==> src/rtl/requant_sched.sv <==
// requant_sched: round-robin burst scheduler sharing one requantizer (round half-up, saturate) among NUM_REQ sources.
// Optional saturation counter (sat_clr/sat_cnt) is built when REQUANT_SAT_CNT_EN is defined.
module requant_sched #(
  parameter int NUM_REQ = 4,
  parameter int IN_W = 20,
  parameter int OUT_W = 8,
  parameter int FRAC_W = 8,
  parameter int BURST_LEN = 16,
  localparam int ID_W = $clog2(NUM_REQ)
) (
  input  logic                    clk,
  input  logic                    rst_n,
`ifdef REQUANT_SAT_CNT_EN
  input  logic                    sat_clr,
  output logic [15:0]             sat_cnt,
`endif
  input  logic [NUM_REQ-1:0]      req_valid,
  input  logic [NUM_REQ-1:0]      req_last,
  input  logic [NUM_REQ*IN_W-1:0] req_data,
  output logic [NUM_REQ-1:0]      req_ready,
  output logic                    out_valid,
  input  logic                    out_ready,
  output logic [OUT_W-1:0]        out_data,
  output logic [ID_W-1:0]         out_id,
  output logic                    out_last,
  output logic                    busy
);
  localparam int CW = $clog2(BURST_LEN + 1);
  localparam int QW = IN_W - FRAC_W + 1;

  typedef enum logic {IDLE, BURST} state_t;

  state_t state, state_nx;
  logic [ID_W-1:0] rr_ptr, owner, pick;
  logic [ID_W:0] idx;
  logic found;
  logic [CW-1:0] beat_cnt;
  logic slot, accept, burst_end, clipped;
  logic [QW-1:0] acc_hi, q;
  logic [OUT_W-1:0] q_sat;

  assign slot = !out_valid | out_ready;
  assign accept = (state == BURST) && req_valid[owner] && slot;
  assign burst_end = accept && (req_last[owner] || beat_cnt == CW'(BURST_LEN - 1));
  assign busy = (state == BURST) | out_valid;

  // acc_hi holds the integer part plus the half-LSB rounding bit
  assign acc_hi = req_data[owner*IN_W + FRAC_W - 1 +: QW];
  assign q = {acc_hi[QW-1], acc_hi[QW-1:1]} + QW'(acc_hi[0]);
  assign clipped = q[QW-1:OUT_W-1] != {(QW-OUT_W+1){q[QW-1]}};
  assign q_sat = clipped ? {q[QW-1], {(OUT_W-1){!q[QW-1]}}} : q[OUT_W-1:0];

  always_comb begin
    found = 1'b0;
    pick = '0;
    idx = '0;
    for (int k = 0; k < NUM_REQ; k++) begin
      idx = {1'b0, rr_ptr} + (ID_W+1)'(k);
      if (idx >= (ID_W+1)'(NUM_REQ)) idx = idx - (ID_W+1)'(NUM_REQ);
      if (!found && req_valid[idx[ID_W-1:0]]) begin
        found = 1'b1;
        pick = idx[ID_W-1:0];
      end
    end
  end

  always_comb begin
    state_nx = (state == IDLE) ? (found ? BURST : IDLE) : (burst_end ? IDLE : BURST);
    req_ready = '0;
    if (state == BURST) req_ready[owner] = slot;
  end

  always_ff @(posedge clk or negedge rst_n) begin
    if (!rst_n) begin
      state <= IDLE;
      rr_ptr <= '0;
      owner <= '0;
      beat_cnt <= '0;
      out_valid <= 1'b0;
      out_data <= '0;
      out_id <= '0;
      out_last <= 1'b0;
    end else begin
      state <= state_nx;
      if (state == IDLE && found) begin
        owner <= pick;
        beat_cnt <= '0;
      end else if (accept) beat_cnt <= beat_cnt + CW'(1);
      if (burst_end) rr_ptr <= (owner == ID_W'(NUM_REQ - 1)) ? '0 : owner + ID_W'(1);
      if (accept) begin
        out_valid <= 1'b1;
        out_data <= q_sat;
        out_id <= owner;
        out_last <= burst_end;
      end else if (out_ready) out_valid <= 1'b0;
    end
  end

`ifdef REQUANT_SAT_CNT_EN
  always_ff @(posedge clk or negedge rst_n) begin
    if (!rst_n) sat_cnt <= '0;
    else if (sat_clr) sat_cnt <= '0;
    else if (accept && clipped && sat_cnt != 16'hFFFF) sat_cnt <= sat_cnt + 16'd1;
  end
`endif
endmodule

==> config.mk <==
export PLATFORM = ihp-sg13g2
export DESIGN_NAME = requant_sched
export DESIGN_NICKNAME = d
export VERILOG_FILES = /design/src/rtl/requant_sched.sv
export SDC_FILE = /design/constraint.sdc
export NUM_CORES = 1
export LEC_CHECK = 0
export ABC_CLOCK_PERIOD_IN_PS = 4100
export BUFFER_PORTS_ARGS = -buffer_cell sg13g2_buf_1
export CELL_PAD_IN_SITES_DETAIL_PLACEMENT = 1
export CELL_PAD_IN_SITES_GLOBAL_PLACEMENT = 1
export CORE_MARGIN = 18
export CORE_UTILIZATION = 38
export CTS_BUF_LIST = sg13g2_buf_8
export CTS_CLUSTER_DIAMETER = 100
export CTS_CLUSTER_SIZE = 8
export DETAILED_ROUTE_END_ITERATION = 10
export GPL_TIMING_DRIVEN = 0
export PLACE_DENSITY_LB_ADDON = 0.1
export SETUP_SLACK_MARGIN = 0.4
export SLEW_MARGIN = 20
export SYNTH_ARGS = -nofsm -noshare
export SYNTH_HDL_FRONTEND = slang
export SYNTH_SLANG_ARGS = --single-unit
==> constraint.sdc <==
create_clock -name clk -period 4.1 [get_ports clk]
set_clock_uncertainty 0.15 [all_clocks]
set_input_delay 0.41 -clock clk [delete_from_list [all_inputs] [get_ports clk]]
set_output_delay 0.41 -clock clk [all_outputs]
set_load 0.05 [all_outputs]
# Word-level counts from Yosys, hierarchy flattened
# Cells that the tools add are included.
[op_classes]
add_sub_neg = 12
multipliers = 1
order_cmp = 10
n_eq_ne = 3
shifts = 1
n_mux = 36
bitwise = 4
reduce_logical = 16
[ops]
columns = ["operator", "n"]
rows = [
  ["80-bit by 33-bit variable part select with 13-bit output", 1],
  ["2-bit two-way mux", 9],
  ["1-bit two-way mux", 16],
  ["2-bit by 3-bit < comparator with 1-bit output, second input constant", 5],
  ["12-bit by 2-bit adder with 13-bit output", 1],
  ["1-bit binary-select mux with 2-bit select", 6],
  ["5-bit two-way mux", 2],
  ["3-bit >= comparator, second input constant", 3],
  ["8-bit by 1-bit subtractor with 9-bit output, second input constant", 1],
  ["7-bit by 4-bit adder with 8-bit output, second input constant", 1],
  ["1-bit logical AND", 8],
  ["8-bit two-way mux", 1],
  ["2-bit by 1-bit subtractor with 2-bit output, second input constant", 4],
  ["2-bit by 2-bit adder with 3-bit output, second input constant", 2],
  ["5-bit by 1-bit adder with 5-bit output, second input constant", 1],
  ["5-bit by 4-bit equality test with 1-bit output, second input constant", 1],
  ["1-bit zero test", 5],
  ["2-bit by 3-bit multiplier with 5-bit output, second input constant", 1],
  ["5-bit != test", 1],
  ["4-bit AND", 1],
  ["4-bit two-way mux", 1],
  ["2-bit nonzero test", 2],
  ["2-bit by 1-bit adder with 3-bit output, second input constant", 1],
  ["2-bit by 3-bit >= comparator with 1-bit output, second input constant", 1],
  ["other kinds (7)", 8],
]
[word_totals]
reg_bits = 22
output_inout_bits = 17
wordCells = 91

# Depth between registers and ports, before layout
# Gate-level depths: netlist of the first run.
[logic_depth]
word_depth = 16
mapped_depth = 9

# Worst setup path after synthesis of the first run
# No wires, ideal clock.
[synth_path]
path_kind = "flip-flop to output port"
start = "reg owner[0]"
end = "out req_ready[1]"
arrival_time_ns = 1.069
path_slack_ns = 2.471
stages_incl_launch_ff = 5
n_path_buf = 2
path_cell_list = "dfrbpq_1 > buf_8 > buf_4 > inv_1 > nor3_1"
[synth_via]
elab_chain_len = 6
[synth_lines]
columns = ["item", "line", "rtl"]
rows = [
  ["start: declaration", "34", "logic [ID_W-1:0] rr_ptr, owner, pick;"],
  ["start signal: assignment", "86", "owner <= pick;"],
  ["2-bit by 3-bit < comparator with 1-bit output (implied by the code) / 2-bit by 1-bit >= comparator with 1-bit output (equally long branches)", "70", "if (state == BURST) req_ready[owner] = slot;"],
  ["1-bit logical AND (implied by the code)", "70", ""],
  ["1-bit two-way mux (implied by the code)", "70", ""],
  ["1-bit demux with 2-bit select (*)", "70", ""],
  ["4-bit AND (no line) (*)", "-", ""],
  ["4-bit two-way mux (*)", "70", ""],
  ["end: declaration", "20", "output logic [NUM_REQ-1:0] req_ready,"],
]
# Mark *: on every way between the ends. The rest lies on a longest branch, timed or not.

# Worst setup path after layout of the first run
[layout_path]
start = "reg owner[0]"
end = "reg out_data[6]"
[layout_via]
elab_chain_len = 7
[layout_lines]
columns = ["item", "line", "rtl"]
rows = [
  ["2-bit by 3-bit multiplier with 5-bit output", "48", "assign acc_hi = req_data[owner*IN_W + FRAC_W - 1 +: QW];"],
  ["7-bit by 4-bit adder with 8-bit output", "48", ""],
  ["8-bit by 1-bit subtractor with 9-bit output", "48", ""],
  ["80-bit by 33-bit variable part select with 13-bit output", "48", ""],
  ["12-bit by 2-bit adder with 13-bit output", "49", "assign q = {acc_hi[QW-1], acc_hi[QW-1:1]} + QW'(acc_hi[0]);"],
  ["5-bit != test / 1-bit zero test (equally long branches)", "50, 51", ""],
  ["8-bit two-way mux", "51", "assign q_sat = clipped ? {q[QW-1], {(OUT_W-1){!q[QW-1]}}} : q[OUT_W-1:0];"],
  ["end signal: assignment", "92", "out_data <= q_sat;"],
  ["end: declaration", "23", "output logic [OUT_W-1:0] out_data,"],
]
# Parallel ways exist; a longest one is shown, timed or not. The select of a mux whose other input is x is not followed.
# A chain may end at the register's enable or synchronous reset.

==> summary.txt, run 1 <==
Clock tree
  • TritonCTS Buffers: 5
  • CTS tree: done
  • Postcts setup bufs: 0
  • H-tree depth: 2
  • Clk root buf: buf_8
  • Clk pin slew, worst setup/hold paths: 0.03 ns
  • Sink Count: 22
  • Post-CTS Resized: 0
  • CTS Buffer Depth: 2
  • Worst skew pair latency: 0.14 ns
  • Hold_buf cts: 0

Setup path
  • Slowest-stage cell, CP: a221oi_1
  • Element type at the critical path start: flop
  • Crit path capture type: flop
  • WS Path Type: reg2reg
  • CP dominant cell by count: buf_1
  • Crit Path Max Fanout: 8
  • CP arrival: 2.21 ns
  • Maximum single-stage delay on the critical path: 0.32 ns
  • CP required: 3.98 ns
  • Cell Chain, Critical Path: buf_8, buf_1, buf_4, buf_1, mux4_1, or3_1, a221oi_1, o21ai_1, a21o_1

Placed design
  • Placement Cell Area: 3690 um2
  • GP Congestion: 0.580
  • HPWL after detailed placement: 6490 um
  • IO buf count: 79

Synth
  • Most numerous cell in the Yosys netlist: dfrbpq_1
  • Post-synthesis sequential area ratio: 35.5%
  • Most used flip-flop cell after synthesis: dfrbpq_1
  • Cells after Synth: 170
  • Area leader, netlist: dfrbpq_1
  • Most frequent cells after synthesis: dfrbpq_1 (22), nor2_1 (17), mux4_1 (14)
  • Synth top area share: 35.5%
  • Synthesis-stage register bit count: 22
  • Mapped Area: 3030 um2
  • Syn_area_per_cell: 17.8 um2
  • Synth top area cells: dfrbpq_1 (36%), mux4_1 (18%), mux2_1 (4.8%)
  • Warnings, synthesis: 1
  • Netlist cell types: 30
  • Syn nets: 261

Power
  • Clock power share: 10.8%
  • Sw Share: 36.6%
  • P per Cell Area: 356 nW/um2
  • Net Sw Power: 0.000497 W
  • Pleak: 239 nW
  • Total power: 0.00136 W
  • Pint: 0.000861 W
  • Maximum VDD drop: 3.74 mV
  • Combinational share of power: 55.5%
  • Seq pwr share: 33.7%

Detailed routing
  • DR WL/cell: 28.2 um
  • Initial DRT Pass Iterations: 4
  • DRT iter0 DRCs: 54
  • Final wirelength: 7520 um
  • Post-route ant nets: 0
  • Via-per-instance ratio: 5.81
  • Via count: 1,551
  • Drt drc: 0

STA
  • Final setup viols: 0
  • F_max: 428 MHz
  • Final hold vios: 0
  • Slew HR: 81.4%
  • Hold slack: 0.128 ns
  • Final critical-path required period: 2.33 ns
  • Pins Over Slew Limit: 0
  • Unrepaired setup endpoints after global routing: false
  • Setup TNS: 0 ns
  • Tightest Pin Transition: 0.467 ns
  • Max-fanout violation count: 0
  • Fin crit share: 56.9%

Die
  • Initial Utilization: 39.3%
  • Die ar.: 15,700 um2
  • IO Pins: 108
  • Die width: 125 um
  • FP Rows: 23
  • Tap cells: 0
  • Die height: 125 um
  • Core area: 7720 um2

Global routing
  • Vias in the first global route: 1,811
  • Total gr overflow: 0
  • First-pass GRT wire length: 11,600 um
  • Largest net degree at the start of global routing: 9
  • Antenna violations before repair: 0
  • GRT Overall Usage: 6.72%

Layout
  • Area growth syn-to-layout: 25.8%
  • Fin nets: 358
  • # diodes: 0
  • Final Cell Area: 3810 um2
  • Share of layout cells above drive strength 1: 4.12%

Flow run
  • Max_cap viols: 0

Hold path
  • HP Class: reg2reg

Status
  • Status: finished, final reports clean
-- cell type report --
| type | instances | area (um2) |
|---|---|---|
| Timing Repair Buffer | 90 | 653 |
| Inverter | 8 | 43.5 |
| Buffer | 10 | 176 |
| Fill cell | 544 | 3910 |
| Clock buffer | 5 | 118 |
| Multi-Input combinational cell | 130 | 1730 |
| Sequential cell | 22 | 1080 |
| Clock inverter | 2 | 10.9 |
-- registers in the layout, summed over array words and instances, names as in the netlist --
name / cells
out_last: 1
owner: 2
out_valid: 1
state: 1
out_id: 2
beat_cnt: 5
out_data: 8
rr_ptr: 2
-- metal layers --
layer | wire length [um] | GRT usage (%)
Metal3 | 3520 | 11.3
Metal4 | 86 | 0.211
Metal5 | 0 | 0
Metal2 | 3920 | 16.0
-- cells by family (layout without fill, tap and decap cells) --
| family | count (synthesis) | in the layout | share of synthesized area, % |
|---|---|---|---|
| AO/OA/AOI/OAI | 36 | 36 | 12.2 |
| XOR/XNOR | 9 | 9 | 4.31 |
| buffers and inverters | 18 | 115 | 7.24 |
| flip-flops | 22 | 22 | 35.5 |
| multiplexers | 22 | 22 | 22.4 |
| AND/OR/NAND/NOR | 63 | 63 | 18.3 |
-- through the flow --
stage                     util [%]  cells  setup WS, ns
final                         49.4    267          1.77
after detailed placement      47.7    260          1.74
after global routing          49.4    267          1.59
after floorplan                  -    170          2.47
after global placement        46.7    249          2.22
after CTS                     49.4    267          1.72
-- power groups by stage --
stage	Combinational, W	Clock [W]	Sequential, W
6_report	0.000754	0.000147	0.000457
5_1_grt	0.000823	0.000160	0.000466
4_1_cts	0.000766	0.000151	0.000460
3_5_place_dp	0.000764	0	0.000462
3_3_place_gp	0.000733	0	0.000460
2_1_floorplan	0.000508	0	0.000544
-- critical path, delay by kind of cell (launching register included) --
family | cells | cell delay, ns
muxes | 1 | 0.30
buffers and inverters | 4 | 0.76
DFF | 1 | 0.24
AOI/OAI and AO/OA | 3 | 0.60
and+or+nand+nor | 1 | 0.17
-- cells in the final DEF (no fill, tap or decap) --
master    Yosys  layout
nand2b_1      6       6
and2_1        1       1
nand4_1       2       2
nand3b_1      2       2
a21o_1        7       7
nor2b_1       2       2
buf_1         4      94
mux4_1       14      14
xor2_1        2       2
a22oi_1       1       1
xnor2_1       7       7
nor4_1        1       1
buf_4         1       1
or2_1         4       4
o21ai_1      13      13
a221oi_1      3       3
nand2_1      13      13
and3_1        2       2
nor2_1       17      17
nor3_1        3       3
buf_2         2       2
dfrbpq_1     22      22
nand3_1       6       6
buf_8         1       6
or3_1         2       2
and4_1        2       2
a21oi_1      12      12
inv_1         8      10
mux2_1        8       8
buf_16        2       2
-- final timing paths --
kind / end / cells after the start / start / slack [ns]
max reg2reg: out_data[6]$_DFFE_PN0P_ / 9 / owner[0]$_DFFE_PN0P_ / 1.77
min: out_id[0]$_DFFE_PN0P_ / 2 / out_id[0]$_DFFE_PN0P_ / 0.13
max: out_data[6]$_DFFE_PN0P_ / 9 / owner[0]$_DFFE_PN0P_ / 1.77
min reg2reg: out_id[0]$_DFFE_PN0P_ / 2 / out_id[0]$_DFFE_PN0P_ / 0.13
max in group asynchronous: out_data[4]$_DFFE_PN0P_ / 3 / rst_n / 3.04
min in group asynchronous: out_data[6]$_DFFE_PN0P_ / 2 / rst_n / 0.44
Power figures use the tool's default switching activity.
==> inputs of run 2 (changes only) <==
--- a/config.mk
+++ b/config.mk
@@ -5,12 +5,12 @@
 export SDC_FILE = /design/constraint.sdc
 export NUM_CORES = 1
 export LEC_CHECK = 0
-export ABC_CLOCK_PERIOD_IN_PS = 4100
+export ABC_CLOCK_PERIOD_IN_PS = 2050
 export BUFFER_PORTS_ARGS = -buffer_cell sg13g2_buf_1
 export CELL_PAD_IN_SITES_DETAIL_PLACEMENT = 1
 export CELL_PAD_IN_SITES_GLOBAL_PLACEMENT = 1
 export CORE_MARGIN = 18
-export CORE_UTILIZATION = 38
+export CORE_UTILIZATION = 32
 export CTS_BUF_LIST = sg13g2_buf_8
 export CTS_CLUSTER_DIAMETER = 100
 export CTS_CLUSTER_SIZE = 8
==> constraint.sdc (replaced) <==
create_clock -name clk -period 2.05 [get_ports clk]
set_clock_uncertainty 0.15 [all_clocks]
set_input_delay 0.205 -clock clk [delete_from_list [all_inputs] [get_ports clk]]
set_output_delay 0.205 -clock clk [all_outputs]
set_load 0.05 [all_outputs]
==> run 2 against run 1 <==
  * Sequential share of layout area is 2.4 points lower
  * Cell area is 9.8% higher
  * Critical path depth is 1 higher
  * Sequential power is 100% higher
  * Global-route usage is 0.35 points lower
  * Register-to-register slack worse by 1.3 ns
  * Via count is 4.9% higher
  * Power is 120% higher
  * Die area is 13% higher
  * Clock power is 100% higher
==> summary.txt, run 2 (synthesized netlist as in run 1, its figures left out) <==
Power
  • Pleak: 315 nW
  • P per Cell Area: 723 nW/um2
  • Maximum VDD drop: 3.35 mV
  • Total power: 0.00303 W

Setup path
  • Crit Path Max Fanout: 6
  • CP dominant cell by count: buf_16
  • WS Path Type: reg2reg
  • Element type at the critical path start: flop
  • Slowest-stage cell, CP: mux4_1
  • Maximum single-stage delay on the critical path: 0.23 ns
  • Cell Chain, Critical Path: buf_8, buf_16, buf_16, buf_16, mux4_1, or3_1, a221oi_1, buf_2, o21ai_1, a21o_1
  • Crit path capture type: flop
  • CP required: 1.93 ns
  • CP arrival: 1.45 ns

STA
  • Fin crit share: 77.0%
  • Pins Over Slew Limit: 0
  • Final critical-path required period: 1.58 ns
  • Slew HR: 85.3%
  • F_max: 633 MHz
  • Final setup viols: 0
  • Final hold vios: 0
  • Max-fanout violation count: 0
  • Setup TNS: 0 ns
  • Tightest Pin Transition: 0.370 ns
  • Unrepaired setup endpoints after global routing: true

Detailed routing
  • Drt drc: 0
  • Post-route ant nets: 0
  • Final wirelength: 8010 um
  • WL Metal3: 3650 um
  • DRT Metal2 WL: 4340 um
  • Initial DRT Pass Iterations: 4
  • DR WL/cell: 28.2 um
  • Via count: 1,627
  • Via-per-instance ratio: 5.73
  • WL Metal4: 15 um
  • DRT iter0 DRCs: 70

Layout
  • Area growth syn-to-layout: 38.2%
  • # diodes: 0
  • Share of layout cells above drive strength 1: 8.45%
  • Fin nets: 375
  • Commonest non-fill, non-tap cell in the layout: buf_1
  • Largest regs: out_data (8), beat_cnt (5)
  • Biggest register: out_data
  • Final Cell Area: 4190 um2
  • Most frequent cells in the layout: buf_1 (101), dfrbpq_1 (20), nor2_1 (17)
  • Largest register FFs: 8

Global routing
  • Largest net degree at the start of global routing: 9
  • GRT Overall Usage: 6.36%
  • First-pass GRT wire length: 12,400 um
  • Total gr overflow: 0
  • Antenna violations before repair: 0
  • Vias in the first global route: 1,863

Clock tree
  • Clk pin slew, worst setup/hold paths: 0.03 ns
  • H-tree depth: 2
  • TritonCTS Buffers: 5
  • CTS Buffer Depth: 2
  • Clk root buf: buf_8
  • Sink Count: 22
  • Worst skew pair latency: 0.14 ns
  • CTS tree: done

Die
  • Die width: 133 um
  • Die height: 133 um
  • Initial Utilization: 33.1%
  • Core area: 9160 um2
  • IO Pins: 108
  • Die ar.: 17,800 um2
  • Tap cells: 0
  • FP Rows: 25

Placed design
  • HPWL after detailed placement: 6610 um
  • IO buf count: 79
  • GP Congestion: 0.581
  • Placement Cell Area: 3680 um2

Status
  • Status: finished, final reports clean

Flow run
  • Max_cap viols: 0

Hold path
  • HP Class: reg2reg
[run 2: final timing paths]
kind                                       start                       to  slack [ns]  depth (start not counted)
max in group asynchronous                  rst_n  out_data[1]$_DFFE_PN0P_        1.12                          3
hold / removal             out_id[0]$_DFFE_PN0P_    out_id[0]$_DFFE_PN0P_        0.13                          2
setup / recovery            owner[0]$_DFFE_PN0P_  out_data[5]$_DFFE_PN0P_        0.47                         10
min in group asynchronous                  rst_n    rr_ptr[1]$_DFFE_PN0P_        0.34                          2
hold reg to reg            out_id[0]$_DFFE_PN0P_    out_id[0]$_DFFE_PN0P_        0.13                          2
setup reg to reg            owner[0]$_DFFE_PN0P_  out_data[5]$_DFFE_PN0P_        0.47                         10
[run 2: stage by stage]
step / setup slack [ns] / hold slack, ns / std cells / utilization [%]
2_1_floorplan: 0.472 / 0.147 / 170 / -
3_3_place_gp: 0.220 / 0.124 / 249 / 39.3
3_5_place_dp: -0.318 / 0.131 / 259 / 40.1
4_1_cts: 0.401 / 0.139 / 272 / 43.3
5_1_grt: 0.357 / 0.159 / 284 / 45.7
6_report: 0.471 / 0.135 / 284 / 45.7
[run 2: layer usage]
layer	vias to the layer above	global-route usage (%)	part of all wire (%)
Metal5	-	0	0
Metal1	881	-	-
Metal4	0	0	0.19
Metal2	742	15.6	54
Metal3	4	10.5	46
[run 2: area by class of cell]
cell class,count,area (um2)
fillers,646,4970
multi-input cells,130,1740
flip-flops and latches,22,1080
repair buffers,107,954
plain buffers,10,245
clock buffers,5,118
inverters,8,43.5
clock inverters,2,10.9
[run 2: power breakdown]
group	switching [W]	internal (W)
clock	0.000112	0.000183
sequential	0.0000714	0.000844
combinational	0.000869	0.000949
[run 2: what timing repair did]
item,4_1_cts,5_1_grt
setup buffers,6,12
setup endpoints to repair,22,14
resized for setup,20,10
hold buffers,0,0
pin swaps,3,3
[run 2: worst max-delay path, delay by kind of cell (launching register included)]
family	cells	cell delay (ns)
and+or+nand+nor	1	0.17
DFF	1	0.20
buffers and inverters	5	0.43
muxes	1	0.23
AOI/OAI and AO/OA	3	0.29
==> inputs of run 3 (changes only) <==
--- a/config.mk
+++ b/config.mk
@@ -5,12 +5,13 @@
 export SDC_FILE = /design/constraint.sdc
 export NUM_CORES = 1
 export LEC_CHECK = 0
-export ABC_CLOCK_PERIOD_IN_PS = 2050
+export ABC_AREA = 1
+export ABC_CLOCK_PERIOD_IN_PS = 1650
 export BUFFER_PORTS_ARGS = -buffer_cell sg13g2_buf_1
 export CELL_PAD_IN_SITES_DETAIL_PLACEMENT = 1
 export CELL_PAD_IN_SITES_GLOBAL_PLACEMENT = 1
 export CORE_MARGIN = 18
-export CORE_UTILIZATION = 32
+export CORE_UTILIZATION = 35
 export CTS_BUF_LIST = sg13g2_buf_8
 export CTS_CLUSTER_DIAMETER = 100
 export CTS_CLUSTER_SIZE = 8
==> constraint.sdc (replaced) <==
create_clock -name clk -period 1.65 [get_ports clk]
set_clock_uncertainty 0.15 [all_clocks]
set_input_delay 0.165 -clock clk [delete_from_list [all_inputs] [get_ports clk]]
set_output_delay 0.165 -clock clk [all_outputs]
set_load 0.05 [all_outputs]
==> run 3 against run 2 <==
  * Final cell count up 68%
  * Non-clock buffer count up 81
  * Sequential cell count unchanged
  * Core utilization up 17 points
  * The run now ends with negative setup slack unresolved
  * Setup slack worse by 1.2 ns
==> summary.txt, run 3 <==
Status
  • Status: finished, violations left
  • Failing checks: negative setup slack

Synth
  • Netlist cell types: 29
  • Most numerous cell in the Yosys netlist: nand2_1
  • Synthesis-stage register bit count: 22
  • Synth top area share: 31.8%
  • Syn_area_per_cell: 12.2 um2
  • Synth top area cells: dfrbpq_1 (32%), nand2_1 (9.4%), nor2_1 (7.5%)
  • Area leader, netlist: dfrbpq_1
  • Syn nets: 368
  • Warnings, synthesis: 1
  • Post-synthesis sequential area ratio: 31.8%
  • Mapped Area: 3390 um2
  • Most frequent cells after synthesis: nand2_1 (44), inv_1 (38), nor2_1 (35)
  • Cells after Synth: 277
  • Most used flip-flop cell after synthesis: dfrbpq_1

Power
  • Maximum VDD drop: 6.32 mV
  • P per Cell Area: 957 nW/um2
  • Total power: 0.00553 W
  • Pleak: 209 nW

Clock tree
  • TritonCTS Buffers: 5
  • H-tree depth: 2
  • CTS Buffer Depth: 2
  • CTS tree: done
  • Worst skew pair latency: 0.14 ns
  • Hold_buf cts: 0
  • Sink Count: 22
  • Clk pin slew, worst setup/hold paths: 0.03 ns
  • Clk root buf: buf_8

Die
  • Tap cells: 0
  • Die width: 134 um
  • Die ar.: 18,100 um2
  • Die height: 134 um
  • Core area: 9250 um2
  • Initial Utilization: 36.7%
  • FP Rows: 25
  • IO Pins: 108

Layout
  • Commonest non-fill, non-tap cell in the layout: buf_1
  • Biggest register: out_data
  • Share of layout cells above drive strength 1: 26.7%
  • # diodes: 0
  • Fillers: 689
  • Largest register FFs: 8
  • Most frequent cells in the layout: buf_1 (151), nand2_1 (34), inv_1 (31)
  • Largest regs: out_data (8), beat_cnt (5)
  • Fin nets: 566
  • Area growth syn-to-layout: 70.3%

Setup path
  • Cells on worst reg2reg path: 18
  • Crit Path Max Fanout: 6
  • Crit path capture type: flop
  • CP required: 1.52 ns
  • WS Path Type: reg2reg
  • Maximum single-stage delay on the critical path: 0.21 ns
  • Cell Chain, Critical Path: buf_16, buf_16, inv_8, buf_16, nor2_2, buf_2, a22oi_1, a22oi_1, buf_1, nand4_1, nor3_2, nand4_1, nand2_1, a21oi_2, nor2_2, buf_1, nand3_1, a21oi_2
  • CP arrival: 2.30 ns
  • CP Buf/Inv Count: 7
  • Worst path depth: 18
  • Slowest-stage cell, CP: nand4_1
  • CP delay by family, top: simple AND/OR/NAND/NOR gates
  • R2R Setup Slk: -0.78 ns
  • Element type at the critical path start: flop
  • CP dominant cell by count: buf_16

Global routing
  • Metal4 Use GR: 0.263%
  • Vias in the first global route: 2,658
  • GRT Metal3 Usage: 13.2%
  • Largest net degree at the start of global routing: 9
  • Antenna violations before repair: 0
  • Total gr overflow: 0
  • First-pass GRT wire length: 17,100 um
  • Global-route Metal2 utilization: 21.5%
  • GRT Overall Usage: 8.50%
  • Most crowded layer after global routing: Metal2

STA
  • Max-fanout violation count: 0
  • F_max: 412 MHz
  • Pins Over Slew Limit: 0
  • Unrepaired setup endpoints after global routing: true
  • Worst setup margin: -0.779 ns
  • Final hold vios: 0
  • Tightest Pin Transition: 0.242 ns
  • Fin crit share: 147%
  • Slew HR: 90.4%
  • Final setup viols: 17
  • Final critical-path required period: 2.43 ns

Detailed routing
  • Via-per-instance ratio: 5.66
  • DR WL/cell: 27.8 um
  • DRT iter0 DRCs: 212
  • Final wirelength: 13,200 um
  • Drt drc: 0
  • Initial DRT Pass Iterations: 4
  • Via count: 2,694
  • Post-route ant nets: 0

Placed design
  • IO buf count: 79
  • HPWL after detailed placement: 8140 um
  • Pre-CTS WS: -1.08 ns
  • GP Congestion: 0.559

Hold path
  • HP Class: in2async

Flow run
  • Max_cap viols: 0
[run 3: cell types whose count changed in the layout (fill, tap and decap cells not counted), moves of 14 or more]
cell / delta
a22oi_1: +14
nand2_2: +17
buf_8: +18
inv_1: +21
nand2_1: +21
buf_1: +50
mux4_1: -14
a21oi_2: +16
nor2_2: +16
[run 3: cells by family (layout without fill, tap and decap cells)]
group | after synthesis | in the layout | synth area share, %
xor gates and xnor gates | 7 | 7 | 3.00
buffers and inverters | 48 | 247 | 12.0
DFF | 22 | 22 | 31.8
and+or+nand+nor | 138 | 138 | 34.5
AOI/OAI and AO/OA | 62 | 62 | 18.8
[run 3: report_power, final]
part           switching, W  total [W]  internal (W)
registers         0.0000941    0.00116       0.00106
clock network      0.000146   0.000375      0.000229
logic               0.00214    0.00399       0.00185
[run 3: worst paths after layout]
kind,end,startpoint
worst max register to register,out_data[2]$_DFFE_PN0P_,owner[1]$_DFFE_PN0P_
worst max-delay path,out_data[2]$_DFFE_PN0P_,owner[1]$_DFFE_PN0P_
worst min register to register,out_data[7]$_DFFE_PN0P_,out_data[7]$_DFFE_PN0P_
min in group clk,out_valid$_DFFE_PN0P_,out_ready
max in group asynchronous,beat_cnt[2]$_DFFE_PN0P_,rst_n
worst min-delay path,out_data[7]$_DFFE_PN0P_,rst_n
[run 3: metal layers]
layer,share of wire (%),wire length (um)
Metal5,0,0
Metal4,4.7,618
Metal3,41,5460
Metal2,54,7140
[run 3: area by class of cell]
| class | instances | area, um2 | share of cell area [%] |
|---|---|---|---|
| Sequential cell | 22 | 1080 | 18.7 |
| Buffer | 7 | 178 | 3.08 |
| Inverter | 41 | 305 | 5.27 |
| Multi-Input combinational cell | 207 | 2090 | 36.2 |
| Clock buffer | 5 | 118 | 2.04 |
| Clock inverter | 3 | 16.3 | 0.283 |
| Timing Repair Buffer | 191 | 1990 | 34.4 |
[run 3: what timing repair did]
| item | 4_1_cts | 5_1_grt |
|---|---|---|
| gates resized for setup | 72 | 50 |
| pin swaps | 34 | 44 |
| endpoints found under the setup margin | 26 | 26 |
| setup buffers | 72 | 27 |
[run 3: through the flow]
stage	cells	TNS (ns)	util, %	hold WS (ns)	cell area, um2
6_report	476	-6.66	62.5	0.0468	5780
5_1_grt	476	-8.64	62.5	0.0416	5780
4_1_cts	449	-4.24	56.1	0.0367	5190
3_5_place_dp	369	-14.03	44.4	0.140	4110
3_3_place_gp	356	-3.79	43.4	0.135	4010
2_1_floorplan	277	-1.56	-	0.0972	3440
